**src/rtl/instr_mem_loader.sv**
```systemverilog
// instr_mem_loader: packs an MSB-first byte stream into 32-bit words written to consecutive instruction-memory indices.
// Define LOADER_CHECKSUM_EN to consume a trailing XOR checksum byte and flag mismatches on err_o.
module instr_mem_loader #(
    parameter int DEPTH = 64
) (
    input  logic        clk,
    input  logic        rst_n,
    input  logic        start_i,
    input  logic [31:0] num_words_i,
    input  logic        byte_valid_i,
    input  logic [7:0]  byte_data_i,
    output logic        byte_ready_o,
    output logic        mem_we_o,
    output logic [31:0] mem_addr_o,
    output logic [31:0] mem_wdata_o,
    output logic        busy_o,
    output logic        done_o,
    output logic [31:0] word_count_o,
    output logic        err_o
);
    typedef enum logic [2:0] {
        IDLE,
        RECV,
        WRITE,
`ifdef LOADER_CHECKSUM_EN
        CHECK,
`endif
        DONE
    } state_t;

    state_t      state_q;
    logic [31:0] target_q, count_q, addr_q, wdata_q, word_q;
    logic [1:0]  idx_q;
    logic        accept;
    logic [31:0] word_d, count_d, target_d;

    assign accept   = byte_valid_i && byte_ready_o;
    assign word_d   = {word_q[23:0], byte_data_i};
    assign count_d  = count_q + 32'd1;
    assign target_d = (num_words_i > 32'(DEPTH)) ? 32'(DEPTH) : num_words_i;

`ifdef LOADER_CHECKSUM_EN
    logic [7:0] xor_q;
    logic       err_q;
    assign byte_ready_o = (state_q == RECV) || (state_q == CHECK);
    assign err_o        = err_q;
`else
    assign byte_ready_o = (state_q == RECV);
    assign err_o        = 1'b0;
`endif
    assign mem_we_o     = (state_q == WRITE);
    assign busy_o       = (state_q != IDLE);
    assign done_o       = (state_q == DONE);
    assign mem_addr_o   = addr_q;
    assign mem_wdata_o  = wdata_q;
    assign word_count_o = count_q;

    always_ff @(posedge clk or negedge rst_n) begin
        if (!rst_n) begin
            state_q  <= IDLE;
            target_q <= '0;
            count_q  <= '0;
            addr_q   <= '0;
            wdata_q  <= '0;
            word_q   <= '0;
            idx_q    <= '0;
`ifdef LOADER_CHECKSUM_EN
            xor_q    <= '0;
            err_q    <= 1'b0;
`endif
        end else begin
            case (state_q)
                IDLE: if (start_i) begin
                    target_q <= target_d;
                    count_q  <= '0;
                    addr_q   <= '0;
                    idx_q    <= '0;
`ifdef LOADER_CHECKSUM_EN
                    xor_q    <= '0;
                    err_q    <= 1'b0;
`endif
                    state_q  <= (target_d == 32'd0) ? DONE : RECV;
                end
                RECV: if (accept) begin
                    word_q <= word_d;
                    idx_q  <= idx_q + 2'd1;
`ifdef LOADER_CHECKSUM_EN
                    xor_q  <= xor_q ^ byte_data_i;
`endif
                    // Address and data are latched here so they hold steady outside WRITE.
                    if (idx_q == 2'd3) begin
                        addr_q  <= count_q;
                        wdata_q <= word_d;
                        state_q <= WRITE;
                    end
                end
                WRITE: begin
                    count_q <= count_d;
                    idx_q   <= '0;
`ifdef LOADER_CHECKSUM_EN
                    state_q <= (count_d == target_q) ? CHECK : RECV;
`else
                    state_q <= (count_d == target_q) ? DONE : RECV;
`endif
                end
`ifdef LOADER_CHECKSUM_EN
                CHECK: if (accept) begin
                    err_q   <= (byte_data_i != xor_q);
                    state_q <= DONE;
                end
`endif
                DONE:    state_q <= IDLE;
                default: state_q <= IDLE;
            endcase
        end
    end
endmodule

```
**config.mk**
```make
export PLATFORM = ihp-sg13g2
export DESIGN_NAME = instr_mem_loader
export DESIGN_NICKNAME = d
export VERILOG_FILES = /design/src/rtl/instr_mem_loader.sv
export SDC_FILE = /design/constraint.sdc
export NUM_CORES = 1
export LEC_CHECK = 0
export BUFFER_PORTS_ARGS = -buffer_cell sg13g2_buf_2
export CORE_MARGIN = 35
export CORE_UTILIZATION = 49
export DETAILED_ROUTE_END_ITERATION = 8
export HOLD_SLACK_MARGIN = 0.08
export MAX_ROUTING_LAYER = Metal4
export PLACE_DENSITY = 0.79
export SYNTH_ARGS = -nofsm -noshare
export SYNTH_HDL_FRONTEND = slang
export SYNTH_SLANG_ARGS = --single-unit
```
**constraint.sdc**
```tcl
create_clock -name clk -period 1.4 [get_ports clk]
set_input_delay 0.07 -clock clk [delete_from_list [all_inputs] [get_ports clk]]
set_output_delay 0.07 -clock clk [all_outputs]
set_load 0.02 [all_outputs]
```
==> results of run 1 <==
[power breakdown]
group          internal [mW]  switching [mW]  total [mW]
clock network           3.42            1.39        4.81
logic                  0.998            1.14        2.14
registers               6.23           0.380        6.61
[layout make-up]
cell class / instances / area [um^2]
fill: 1011 / 7385
sequential: 131 / 6445
multi-input combinational: 365 / 4193
timing repair buffer: 297 / 2722
clock buffer: 53 / 1533
inverter: 50 / 272.2
clock inverter: 3 / 16.33
tie: 1 / 7.258
[what timing repair did]
action,in CTS,in global routing
pin swaps,1,13
cloned,0,0
setup buffers,2,12
setup endpoints to repair,1,15
endpoints found under the hold margin,30,0
hold buffers,22,0
resized for setup,0,14
[worst reg2reg max path: cells and delay by family, from the launching register on]
family                 cells  stage delay [ps]
AO/OA/AOI/OAI              1              100
buffers and inverters      1              130
flip-flops                 1              220
multiplexers               1              140
AND/OR/NAND/NOR            4              730
[layer usage]
| metal | up-vias | routed length [um] | GRT usage (%) |
|---|---|---|---|
| Metal1 | 2831 | - | - |
| Metal2 | 2682 | 14770 | 18.11 |
| Metal3 | 219 | 12430 | 11.55 |
| Metal4 | 0 | 1300 | 0.2792 |
| Metal5 | - | 0 | - |
[per-stage QoR]
step / std cells / hold slack [ps] / setup slack [ps]
floorplan: 608 / 167.0 / 0.9668
global placement: 808 / 252.7 / 65.03
detailed placement: 808 / 262.8 / 2.389
CTS: 888 / 82.55 / 9.370
global route: 900 / 156.3 / -72.22
finish: 900 / 137.7 / -54.91
[cell usage after synthesis, drive strengths merged]
cell / instances / area share, %
and4: 8 / 1.0
nor2b: 5 / 0.39
or3: 1 / 0.11
and2: 14 / 1.1
nor3: 13 / 1.0
nand2b: 3 / 0.24
o21ai: 59 / 4.6
nor4: 20 / 2.5
or4: 2 / 0.25
inv: 50 / 2.4
tielo: 1 / 0.063
dfrbpq: 131 / 56
nand2: 26 / 1.7
a21o: 10 / 1.1
nor2: 15 / 0.94
nand3b: 2 / 0.22
nand3: 30 / 2.4
buf: 61 / 5.6
a221oi: 3 / 0.38
mux2: 62 / 9.8
or2: 5 / 0.41
a22oi: 41 / 3.9
xor2: 2 / 0.25
xnor2: 3 / 0.38
and3: 7 / 0.77
nand4: 13 / 1.2
a21oi: 21 / 1.7
[worst max path at each step]
stage,from,endpoint,slack [ps],depth (start not counted)
3_3_place_gp,word_count_o[1]$_DFFE_PN0P_,word_count_o[25]$_DFFE_PN0P_,70,7
4_1_cts,word_count_o[1]$_DFFE_PN0P_,word_count_o[31]$_DFFE_PN0P_,9,7
5_1_grt,word_count_o[23]$_DFFE_PN0P_,state_q[1]$_DFFE_PN0P_,-70,7
6_report,word_count_o[23]$_DFFE_PN0P_,state_q[1]$_DFFE_PN0P_,-50,7
3_5_place_dp,word_count_o[1]$_DFFE_PN0P_,word_count_o[31]$_DFFE_PN0P_,2,7
2_1_floorplan,word_count_o[5]$_DFFE_PN0P_,state_q[1]$_DFFE_PN0P_,1,8
[flip-flops by register name, summed over array words and instances, names as in the netlist]
signal / count
idx_q: 2
word_q: 24
mem_addr_o: 32
state_q: 2
target_q: 7
mem_wdata_o: 32
word_count_o: 32
[kinds of logic (layout without fill, tap and decap cells)]
family,Yosys count,after routing
buf+inv,111,403
compound gates,134,134
simple gates,164,164
other cells,1,1
mux,62,62
flops,131,131
xor+xnor,5,5
==> results summary, run 1 <==
The worst endpoint data arrival time is around 1700 ps. The post-route total power came out at ~14 mW. TritonCTS built the clock tree. The number of H-tree branching levels is 5. The via count of the routed design is between 5000 and 6000. The worst min-delay path class is in -> reg.

The critical path is of the reg -> reg type. The number of rows in the core area came out at 39. The flow ran to the end, but the final reports show violations. The endpoint identified for the worst register-to-register timing path is state_q[1]$_DFFE_PN0P_. The width of the die is about 220 um. The number of top-level pins is 145. The leakage power summed over all cells is around 600 nW. The starting density of the core is about half. The peak supply drop is around 0.013 V.

The area growth from synthesis to layout is 31.78%. The first-pass GRT wire length came out at 42.25 mm. The post-synthesis cell type count is 37. In the final design database the tool counted 939 nets. In the layout the commonest cells are sg13g2_buf_2 (154), sg13g2_buf_1 (118), sg13g2_dfrbpq_1 (116), sg13g2_mux2_1 (61), sg13g2_o21ai_1 (59). The required time of the worst setup path is approximately 1600 ps.

Global routing used approximately a tenth of the available tracks. In this run the cell area measured after placement is between 10000 and 15000 um^2. The shortest clock period the worst path allows after layout is about 1500 ps. The fmax is approximately 0.7 GHz. The final routed DRC violation total came out at 0. The number of max-fanout violations in the final report is 1. At the end of the flow the core is filled with cells to 67.29%. The worst pin sits at a relative slew slack of 83.76%. For this run, the detailed router's first-pass iteration total came to 5. The largest incremental delay on the critical path came out at about 250 ps. The number of storage elements in the synthesis netlist is 131.

The compound-cell area share of the yosys netlist came out at a little under an eighth. STA classifies the critical path endpoint as a register. In this run the power density over the cells is about 890 nW/um^2. The final clock skew is between 15 and 20 ps. Of the cells placed in the final design, the portion with a size suffix greater than 1 is 26.78%. The slowest stage of the critical path belongs to the cell sg13g2_nor4_1.

The HPWL after detailed placement is between 20 and 25 mm. The total die area came out at roughly 50000 um^2. The post-route fraction of the period consumed by the critical path came out at 103.9%. The number of buffers created by CTS is 49.

No sink is reached through more buffers than the 3 on the longest clock path. The synthesized-area fraction occupied by xor and xnor cells is less than 1%. The critical register-to-register path startpoint is word_count_o[23]$_DFFE_PN0P_. The setup TNS after final layout is -54.91 ps. The path with the worst hold slack has its endpoint at state_q[1]$_DFFE_PN0P_.

The finished cells cover approximately 15000 um^2. The checks that failed: fanout limit, setup timing. The tap cell count came out at 0. The post-synthesis simple-gate area fraction is 14.20%. The clock transition at the register clock pins on the worst setup and hold paths after CTS came out at ~30 ps. The count of input and output buffers is 143. By area, the combinational part of the netlist is dominated by simple AND/OR/NAND/NOR gates. Summed over all layers, the routed wires come to 28.50 mm. The detailed-route vias per instance came out at 6.369. The remaining number of nets flagged by the antenna check after routing is 0. The depth of the worst hold-timing path is 7. The cell count of the worst reg-to-reg path is 7. Synthesis handed over a netlist of 608 instances. The tool flagged a number of max-cap violations equal to 0. The kind of cell with the highest combined delay along the critical path is simple AND/OR/NAND/NOR gates.

The total congestion overflow after global routing is 0. In this run, the number of DRC markers left after iteration 0 of detailed routing was 388. The minimum setup slack among reg-to-reg paths came out at -50 ps. The number of pins exceeding their max-slew limit in the final report is 0. The number of endpoints with negative hold slack in the final report is 0.

The netlist area before placement is 11530 um^2. The share of synthesized area spent on multiplexers came out at about a tenth. The part of the Yosys area used for sequential elements is about 56%. Traced cell by cell, the critical path runs through nand4_1 -> nor4_1 -> nand4_1 -> buf_1 -> mux2_1 -> nand4_1 -> o21ai_1. The antenna diode count came out at 0. The maximum number of pins on one net before global-route repair is 17. The via count of the first global-routing pass is 5658. The die is 223.4 um tall. The post-synthesis net count came out at about 650. In this run the standard cell core region covers about 23000 um^2. For the worst-skew pair, the clock arrives at the later sink with an insertion delay of approximately 380 ps. The Yosys warning count is 1. The final critical-path setup slack came out at -54.91 ps. The buffers plus inverters on the worst setup path came out at 1.

STA classifies the critical path startpoint as a register. The library cell used most frequently in the layout, excluding fill and tap cells, is sg13g2_buf_2. The initial antenna violation count is 0.

Dividing the detail-routed wire length by the instance count gives between 30 and 40 um. The TritonCTS sink count is ~130. The setup-violating endpoint count in the final report came out at 1.

At the end of routability-driven placement, the weighted congestion stood at slightly above 0.7. Dividing the synthesized area by the synthesized cell count gives about 19 um^2. The master cell of the clock root buffer is sg13g2_buf_8. The critical hold path startpoint is num_words_i[11].

The most common cell type on the critical path is sg13g2_nand4_1. The transition time of the tightest slew-check pin came out at approximately 410 ps. Of all nets on the critical path, the largest fanout is 5.
Power figures use the tool's default switching activity.
==> run 2, diff against run 1 <==
--- a/config.mk
+++ b/config.mk
@@ -15,3 +15,4 @@
 export SYNTH_ARGS = -nofsm -noshare
 export SYNTH_HDL_FRONTEND = slang
 export SYNTH_SLANG_ARGS = --single-unit
+export TNS_END_PERCENT = 10
==> results summary, run 2 (same netlist as run 1, synthesis figures left out) <==
The setup-violating endpoint count in the final report is 0 (was 1). The average routed wire per standard cell was 31.68 um (was 31.67 um). The minimum setup slack among reg-to-reg paths is 40 ps (was -50 ps). The area overhead of the layout relative to synthesis came out at 30.78% (was 31.78%). The TritonCTS sink count came out at 131 (unchanged). The areal power density over the cells is 899.3 nW/um^2 (was 892.6 nW/um^2).

The number of maximum-capacitance violations came to 0 (unchanged). The detailed-route vias per instance came out at 6.311 (was 6.369). The critical register-to-register path startpoint is word_count_o[3]$_DFFE_PN0P_ (was word_count_o[23]$_DFFE_PN0P_). The number of top-level pins is 145 (unchanged).

Setup repair after global routing could not meet its margin everywhere. The transition time of the tightest slew-check pin is 407.0 ps (was 407.1 ps). The required time of the worst setup path is 1640 ps (about the same). The total die area came to 49890 um^2 (unchanged). Result of the run: finished with violations (unchanged). The shortest clock period the worst path allows after layout came out at 1363 ps (was 1455 ps).

The startpoint of the worst setup timing path is word_count_o[3]$_DFFE_PN0P_ (was word_count_o[23]$_DFFE_PN0P_). The type of element capturing the critical path is a register (unchanged). The number of H-tree branching levels came out at 5 (unchanged). The floorplan die height is 223.4 um (unchanged). The setup TNS after final layout is 0 ps (was -54.91 ps).

The initial antenna violation count came out at 0 (unchanged). The leakage power summed over all cells is 601.7 nW (was 597.1 nW). Violated checks: fanout limit (was fanout limit, setup timing). The antenna diode count is 0 (unchanged). The TritonCTS clock tree is built (unchanged). The final critical-path setup slack came out at 37.20 ps (was -54.91 ps). The instance area at placement is 13130 um^2 (unchanged). The relative contribution of sequential cells to total power came to 48.8% (about the same). The end of the critical path was state_q[1]$_DFFE_PN0P_ (unchanged). The worst setup timing slack at the placement stage is 2.389 ps (unchanged).

The internal power of the cells was 10.65 mW (about the same). The final clock skew came to 18.22 ps (was 15.77 ps). The clock transition at the register clock pins on the worst setup and hold paths after CTS is 30 ps (about the same). The total congestion overflow after global routing was 0 (unchanged). The peak supply drop came out at 0.01113 V (was 0.01312 V). The via count of the routed design came to 5604 (was 5732). The count of placed standard cells in the final layout, fillers left out was 888 (was 900).

The maximum net fanout on the critical path is 7 (was 5). The global placer's final weighted congestion came out at 0.7209 (unchanged). The post-route cell area is 15070 um^2 (was 15190 um^2). The number of pins exceeding their max-slew limit in the final report was 0 (unchanged).

The fraction of power spent switching nets is 21.43% (was 21.44%). The via count of the first global-routing pass is 5658 (unchanged). The final core utilization came out at 66.77% (was 67.29%). The buffers plus inverters on the worst setup path is 0 (was 1).

The cell count along the critical path came out at 6 (was 7). The first-pass GRT wire length came out at 42.25 mm (unchanged). The width of the die came out at 223.4 um (unchanged).

The maximum number of pins on one net before global-route repair was 17 (unchanged). The path type of the worst setup path was reg -> reg (unchanged). The clock latency at the later pin of the worst-skew pair is 380 ps (about the same). The fraction of final layout cells sized beyond drive strength 1 was 26.69% (was 26.78%). The largest incremental delay on the critical path came out at 270 ps (was 250 ps). The placeable core region is 22570 um^2 (unchanged).

The master cell of the clock root buffer is sg13g2_buf_8 (unchanged). The cell count of the worst reg-to-reg path came out at 6 (was 7). Cell Chain, Critical Path: and4_1 -> nand3_1 -> or4_1 -> a221oi_1 -> nand4_1 -> o21ai_1 (was nand4_1 -> nor4_1 -> nand4_1 -> buf_1 -> mux2_1 -> nand4_1 -> o21ai_1). The first-iteration detailed-routing DRC count is 382 (was 388). The total iterations of the first detailed-routing run is 5 (unchanged). The count of input and output buffers is 143 (unchanged). The net count reported at finish is 927 (was 939).

The final routed DRC violation total was 0 (unchanged). The number of endpoints with negative hold slack in the final report came to 0 (unchanged). The most frequent standard cell in the layout excluding fill and tap cells is sg13g2_buf_2 (unchanged). Most frequent cells in the layout: sg13g2_buf_2 (155), sg13g2_dfrbpq_1 (118), sg13g2_buf_1 (107), sg13g2_mux2_1 (61), sg13g2_o21ai_1 (59) (was sg13g2_buf_2 (154), sg13g2_buf_1 (118), sg13g2_dfrbpq_1 (116), sg13g2_mux2_1 (61), sg13g2_o21ai_1 (59)).

The post-route total power came out at 13.55 mW (was 13.56 mW). The worst hold-check slack was 91.20 ps (was 137.7 ps). The top cell family by delay on the critical path is simple AND/OR/NAND/NOR gates (unchanged). The worst endpoint data arrival time came out at 1610 ps (was 1700 ps). The starting density of the core is 51.06% (unchanged). The number of max-fanout violations in the final report is 1 (unchanged). The largest buffer count on any clock path came out at 3 (unchanged). The tap cell count came out at 0 (unchanged). The post-route fraction of the period consumed by the critical path came out at 97.34% (was 103.9%). The worst min-delay path class is in -> reg (unchanged).

The number of buffers created by CTS came out at 49 (unchanged). The fmax came out at 0.7338 GHz (was 0.6873 GHz). The number of rows in the core area came to 39 (unchanged).

The switching power came out at 2.905 mW (was 2.907 mW). The share of power burned in the clock network came out at 35.5% (about the same). The category of the worst setup path launch point was a register (unchanged). The proportion of power drawn by combinational gates came out at 15.7% (was 15.8%). The wire length after detailed routing came out at 28.13 mm (was 28.50 mm). The overall track demand over capacity in global routing came out at 10.10% (unchanged).

The HPWL after detailed placement is 22.19 mm (unchanged). The headroom to the max-slew limit came out at 83.77% (was 83.76%). The remaining number of nets flagged by the antenna check after routing came out at 0 (unchanged).

The reg-to-reg endpoint was state_q[1]$_DFFE_PN0P_ (unchanged). The standard cell with the maximum stage delay on the critical path is sg13g2_and4_1 (was sg13g2_nor4_1). The number of placed instances, taps included is 808 (unchanged).
## run 2: cell count changes in the layout (fill, tap and decap cells not counted)
cell	previous run	this run
sg13g2_buf_1	118	107
sg13g2_dlygate4sd3_1	22	21
sg13g2_dlygate4sd2_1	0	1
sg13g2_buf_4	3	2
sg13g2_buf_8	37	36
sg13g2_and4_1	5	6
sg13g2_buf_2	154	155
sg13g2_dfrbpq_2	15	13
sg13g2_dfrbpq_1	116	118
sg13g2_and4_2	3	2
## run 2: power groups by stage
stage	clock, mW	combinational [mW]	sequential, mW
floorplan	0	1.06	6.73
global placement	0	2.03	6.59
detailed placement	0	2.10	6.64
CTS	4.84	2.16	6.61
global route	5.03	2.34	6.69
finish	4.81	2.13	6.61
## run 2: per-layer routing
metal   routed length (um)  vias to the layer above  part of all wire, %  global-route usage [%]
Metal5                   0                        -                    0                       -
Metal4                1052                        0                  3.7                  0.2792
Metal3               12270                      181                   44                   11.55
Metal2               14810                     2611                   53                   18.11
Metal1                   -                     2812                    -                       -
## run 2: final cells by class
class / instances / area, um^2
clock buffer: 53 / 1533
clock inverter: 3 / 16.33
fill: 1024 / 7501
inverter: 50 / 272.2
multi-input combinational: 365 / 4191
sequential: 131 / 6441
tie: 1 / 7.258
timing repair buffer: 285 / 2611
## run 2: worst min-delay path by stage
stage	depth (start not counted)	slack, ps	startpoint	end
final	6	90	num_words_i[30]	target_q[2]$_DFFE_PN0P_
after global routing	6	130	num_words_i[30]	target_q[0]$_DFFE_PN0P_
after detailed placement	3	260	num_words_i[5]	target_q[5]$_DFFE_PN0P_
after global placement	3	250	num_words_i[4]	target_q[4]$_DFFE_PN0P_
after CTS	6	80	num_words_i[30]	target_q[5]$_DFFE_PN0P_
after floorplan	0	170	rst_n	idx_q[0]$_DFFE_PN0P_
## run 2: tightest hold or removal path, delay by kind of cell
family	cells	cell delay (ps)
AOI/OAI and AO/OA	1	70
buffers and inverters	2	80
and+or+nand+nor	3	190
## run 2: repair_timing
action	4_1_cts	5_1_grt
setup endpoints to repair	1	15
gates resized for setup	0	10
endpoints found under the hold margin	30	0
pin swaps	1	6
hold buffers	22	0
setup buffers	2	0
==> run 3, diff against run 2 <==
--- a/config.mk
+++ b/config.mk
@@ -7,11 +7,11 @@
 export LEC_CHECK = 0
 export BUFFER_PORTS_ARGS = -buffer_cell sg13g2_buf_2
 export CORE_MARGIN = 35
-export CORE_UTILIZATION = 49
+export CORE_UTILIZATION = 58
 export DETAILED_ROUTE_END_ITERATION = 8
 export HOLD_SLACK_MARGIN = 0.08
 export MAX_ROUTING_LAYER = Metal4
-export PLACE_DENSITY = 0.79
+export PLACE_DENSITY = 0.88
 export SYNTH_ARGS = -nofsm -noshare
 export SYNTH_HDL_FRONTEND = slang
 export SYNTH_SLANG_ARGS = --single-unit
==> constraint.sdc (replaced) <==
create_clock -name clk -period 1.7 [get_ports clk]
set_input_delay 0.085 -clock clk [delete_from_list [all_inputs] [get_ports clk]]
set_output_delay 0.085 -clock clk [all_outputs]
set_load 0.02 [all_outputs]
==> results summary, run 3 (same netlist as run 1, synthesis figures left out) <==
The detailed-route vias per instance came out at 6.931 (was 6.311). The placeable core region came out at 19140 um^2 (was 22570 um^2). The tap cell count is 0 (unchanged). The clock latency at the later pin of the worst-skew pair is 370 ps (was 380 ps). The number of pins exceeding their max-slew limit in the final report came out at 0 (unchanged).

The via count of the first global-routing pass is 5662 (was 5658). The number of buffers created by CTS is 49 (unchanged). The maximum net fanout on the critical path came out at 6 (was 7). The fraction of power spent switching nets is 22.09% (was 21.43%).

The instance area at placement is 12810 um^2 (was 13130 um^2). The switching power was 2.467 mW (was 2.905 mW). The starting density of the core was 60.22% (was 51.06%).

The number of top-level pins came to 145 (unchanged). The total congestion overflow after global routing came out at 0 (unchanged). The fill cell instance count of the final layout is 678 (was 1024). The required time of the worst setup path is 1950 ps (was 1640 ps). The average routed wire per standard cell is 35.35 um (was 31.68 um). The total iterations of the first detailed-routing run came out at 5 (unchanged). The count of placed standard cells in the final layout, fillers left out was 850 (was 888). The number of endpoints with negative hold slack in the final report came out at 0 (unchanged).

The final clock skew came out at 8.503 ps (was 18.22 ps). The clock transition at the register clock pins on the worst setup and hold paths after CTS was 30 ps (about the same). The net count reported at finish is 893 (was 927). The master cell of the clock root buffer is sg13g2_buf_8 (unchanged). The width of the die came out at 211.0 um (was 223.4 um). The transition time of the tightest slew-check pin came out at 320.6 ps (was 407.0 ps).

The wire length after detailed routing came out at 30.05 mm (was 28.13 mm). The most frequent standard cell in the layout excluding fill and tap cells is sg13g2_buf_2 (unchanged). The area overhead of the layout relative to synthesis is 27.80% (was 30.78%). The antenna diode count is 0 (unchanged). The fraction of final layout cells sized beyond drive strength 1 is 25.06% (was 26.69%). The final critical-path setup slack came out at 12.88 ps (was 37.20 ps). The leakage power summed over all cells came out at 420.4 nW (was 601.7 nW).

The overall track demand over capacity in global routing is 11.90% (was 10.10%). The areal power density over the cells came out at 758.2 nW/um^2 (was 899.3 nW/um^2). The relative contribution of sequential cells to total power came out at 49.0% (was 48.8%). The worst path uses 99.24% of the clock period. The post-route cell area was 14730 um^2 (was 15070 um^2). The initial antenna violation count came to 0 (unchanged). The first-iteration detailed-routing DRC count was 480 (was 382). The internal power of the cells is 8.701 mW (was 10.65 mW).

The via count of the routed design is 5891 (was 5604). The HPWL after detailed placement is 21.39 mm (was 22.19 mm). The maximum number of pins on one net before global-route repair is 17 (unchanged). RSZ-0062 raised after global routing: false (was true).

The count of input and output buffers came out at 143 (unchanged). The number of max-fanout violations in the final report came out at 1 (unchanged). The largest buffer count on any clock path was 3 (unchanged). The worst hold-check slack is 140.8 ps (was 91.20 ps). The number of rows in the core area is 36 (was 39). The final routed DRC violation total is 0 (unchanged). The share of power burned in the clock network is 35.3% (was 35.5%). The headroom to the max-slew limit was 87.22% (was 83.77%). Most frequent cells in the layout: sg13g2_buf_2 (148), sg13g2_dfrbpq_1 (131), sg13g2_buf_1 (76), sg13g2_mux2_1 (61), sg13g2_o21ai_1 (59) (was sg13g2_buf_2 (155), sg13g2_dfrbpq_1 (118), sg13g2_buf_1 (107), sg13g2_mux2_1 (61), sg13g2_o21ai_1 (59)). The peak supply drop came out at 0.005967 V (was 0.01113 V). The path type of the worst setup path is in -> reg (was reg -> reg). The shortest clock period the worst path allows after layout came out at approximately 1700 ps. The worst endpoint data arrival time is 1940 ps (was 1610 ps). The number of H-tree branching levels is 5 (unchanged). The fmax is around 0.59 GHz. The category of the worst setup path launch point is a primary input (was register). The remaining number of nets flagged by the antenna check after routing is 0 (unchanged). The setup-violating endpoint count in the final report is 0 (unchanged). The TritonCTS sink count came out at 131 (unchanged).

The number of maximum-capacitance violations came out at 0 (unchanged). The worst min-delay path class is in -> async (was in -> reg). The worst setup timing slack at the placement stage is 140.9 ps (was 2.389 ps).

The global placer's final weighted congestion is 0.7560 (was 0.7209). The TritonCTS clock tree was built (unchanged). The first-pass GRT wire length is 43.49 mm (was 42.25 mm). The number of placed instances, taps included came out at 774 (was 808). The floorplan die height came to 211.0 um (was 223.4 um). The total die area is 44510 um^2 (was 49890 um^2). Result of the run: finished with violations (unchanged). The setup TNS after final layout came out at 0 ps (unchanged). The type of element capturing the critical path is a register (unchanged). The proportion of power drawn by combinational gates is 15.7% (about the same). Violated checks: fanout limit (unchanged).
-- run 3: stage by stage --
step                      power [mW]  util [%]
after floorplan                6.411         -
after CTS                      11.15     76.94
after detailed placement       7.137     66.95
after global routing           11.51     76.96
final                          11.17     76.96
after global placement         7.048     66.95
-- run 3: routing by layer --
metal | routed length [um] | vias up | part of all wire, % | global-route usage [%]
Metal1 | - | 2740 | - | -
Metal2 | 15700 | 2837 | 52 | 22.40
Metal3 | 12630 | 314 | 42 | 12.84
Metal4 | 1718 | 0 | 5.7 | 0.2114
Metal5 | 0 | - | 0 | -
-- run 3: power by group through the flow --
stage | sequential (mW) | clock, mW | combinational [mW]
detailed placement | 5.46 | 0 | 1.67
floorplan | 5.54 | 0 | 0.873
CTS | 5.46 | 3.94 | 1.75
finish | 5.47 | 3.94 | 1.76
global placement | 5.43 | 0 | 1.62
global route | 5.53 | 4.10 | 1.88
-- run 3: final cells by class --
class | count | area (um^2) | share of cell area (%)
multi-input combinational | 365 | 4182 | 28.39
timing repair buffer | 251 | 2330 | 15.82
clock buffer | 49 | 1504 | 10.21
tie | 1 | 7.258 | 0.04927
clock inverter | 3 | 16.33 | 0.1109
inverter | 50 | 272.2 | 1.848
sequential | 131 | 6418 | 43.57
-- run 3: what timing repair did --
item	4_1_cts	5_1_grt
setup buffers	0	0
gates resized for setup	0	1
endpoints found under the setup margin	0	2
hold buffers	24	0
hold endpoints to repair	26	0
-- run 3: path summary, 6_finish.rpt --
check / cells after the start / end / start / slack [ps]
min in group clk: 7 / state_q[1]$_DFFE_PN0P_ / num_words_i[15] / 180
max in group asynchronous: 3 / word_count_o[25]$_DFFE_PN0P_ / rst_n / 1130
worst min register to register: 2 / mem_addr_o[29]$_DFFE_PN0P_ / mem_addr_o[29]$_DFFE_PN0P_ / 300
worst max register to register: 7 / state_q[1]$_DFFE_PN0P_ / word_count_o[1]$_DFFE_PN0P_ / 40
worst min-delay path: 2 / word_q[10]$_DFFE_PN0P_ / rst_n / 140
worst max-delay path: 9 / target_q[4]$_DFFE_PN0P_ / num_words_i[0] / 10
-- run 3: worst max-delay path, stage by stage --
cell                  delay [ps]
sg13g2_dlygate4sd3_1         380
sg13g2_buf_2                  90
sg13g2_or4_1                 220
sg13g2_nor3_1                250
sg13g2_nor2b_1                90
sg13g2_nor4_2                240
sg13g2_a22oi_1               130
sg13g2_dlygate4sd3_1         410
sg13g2_inv_1                  30
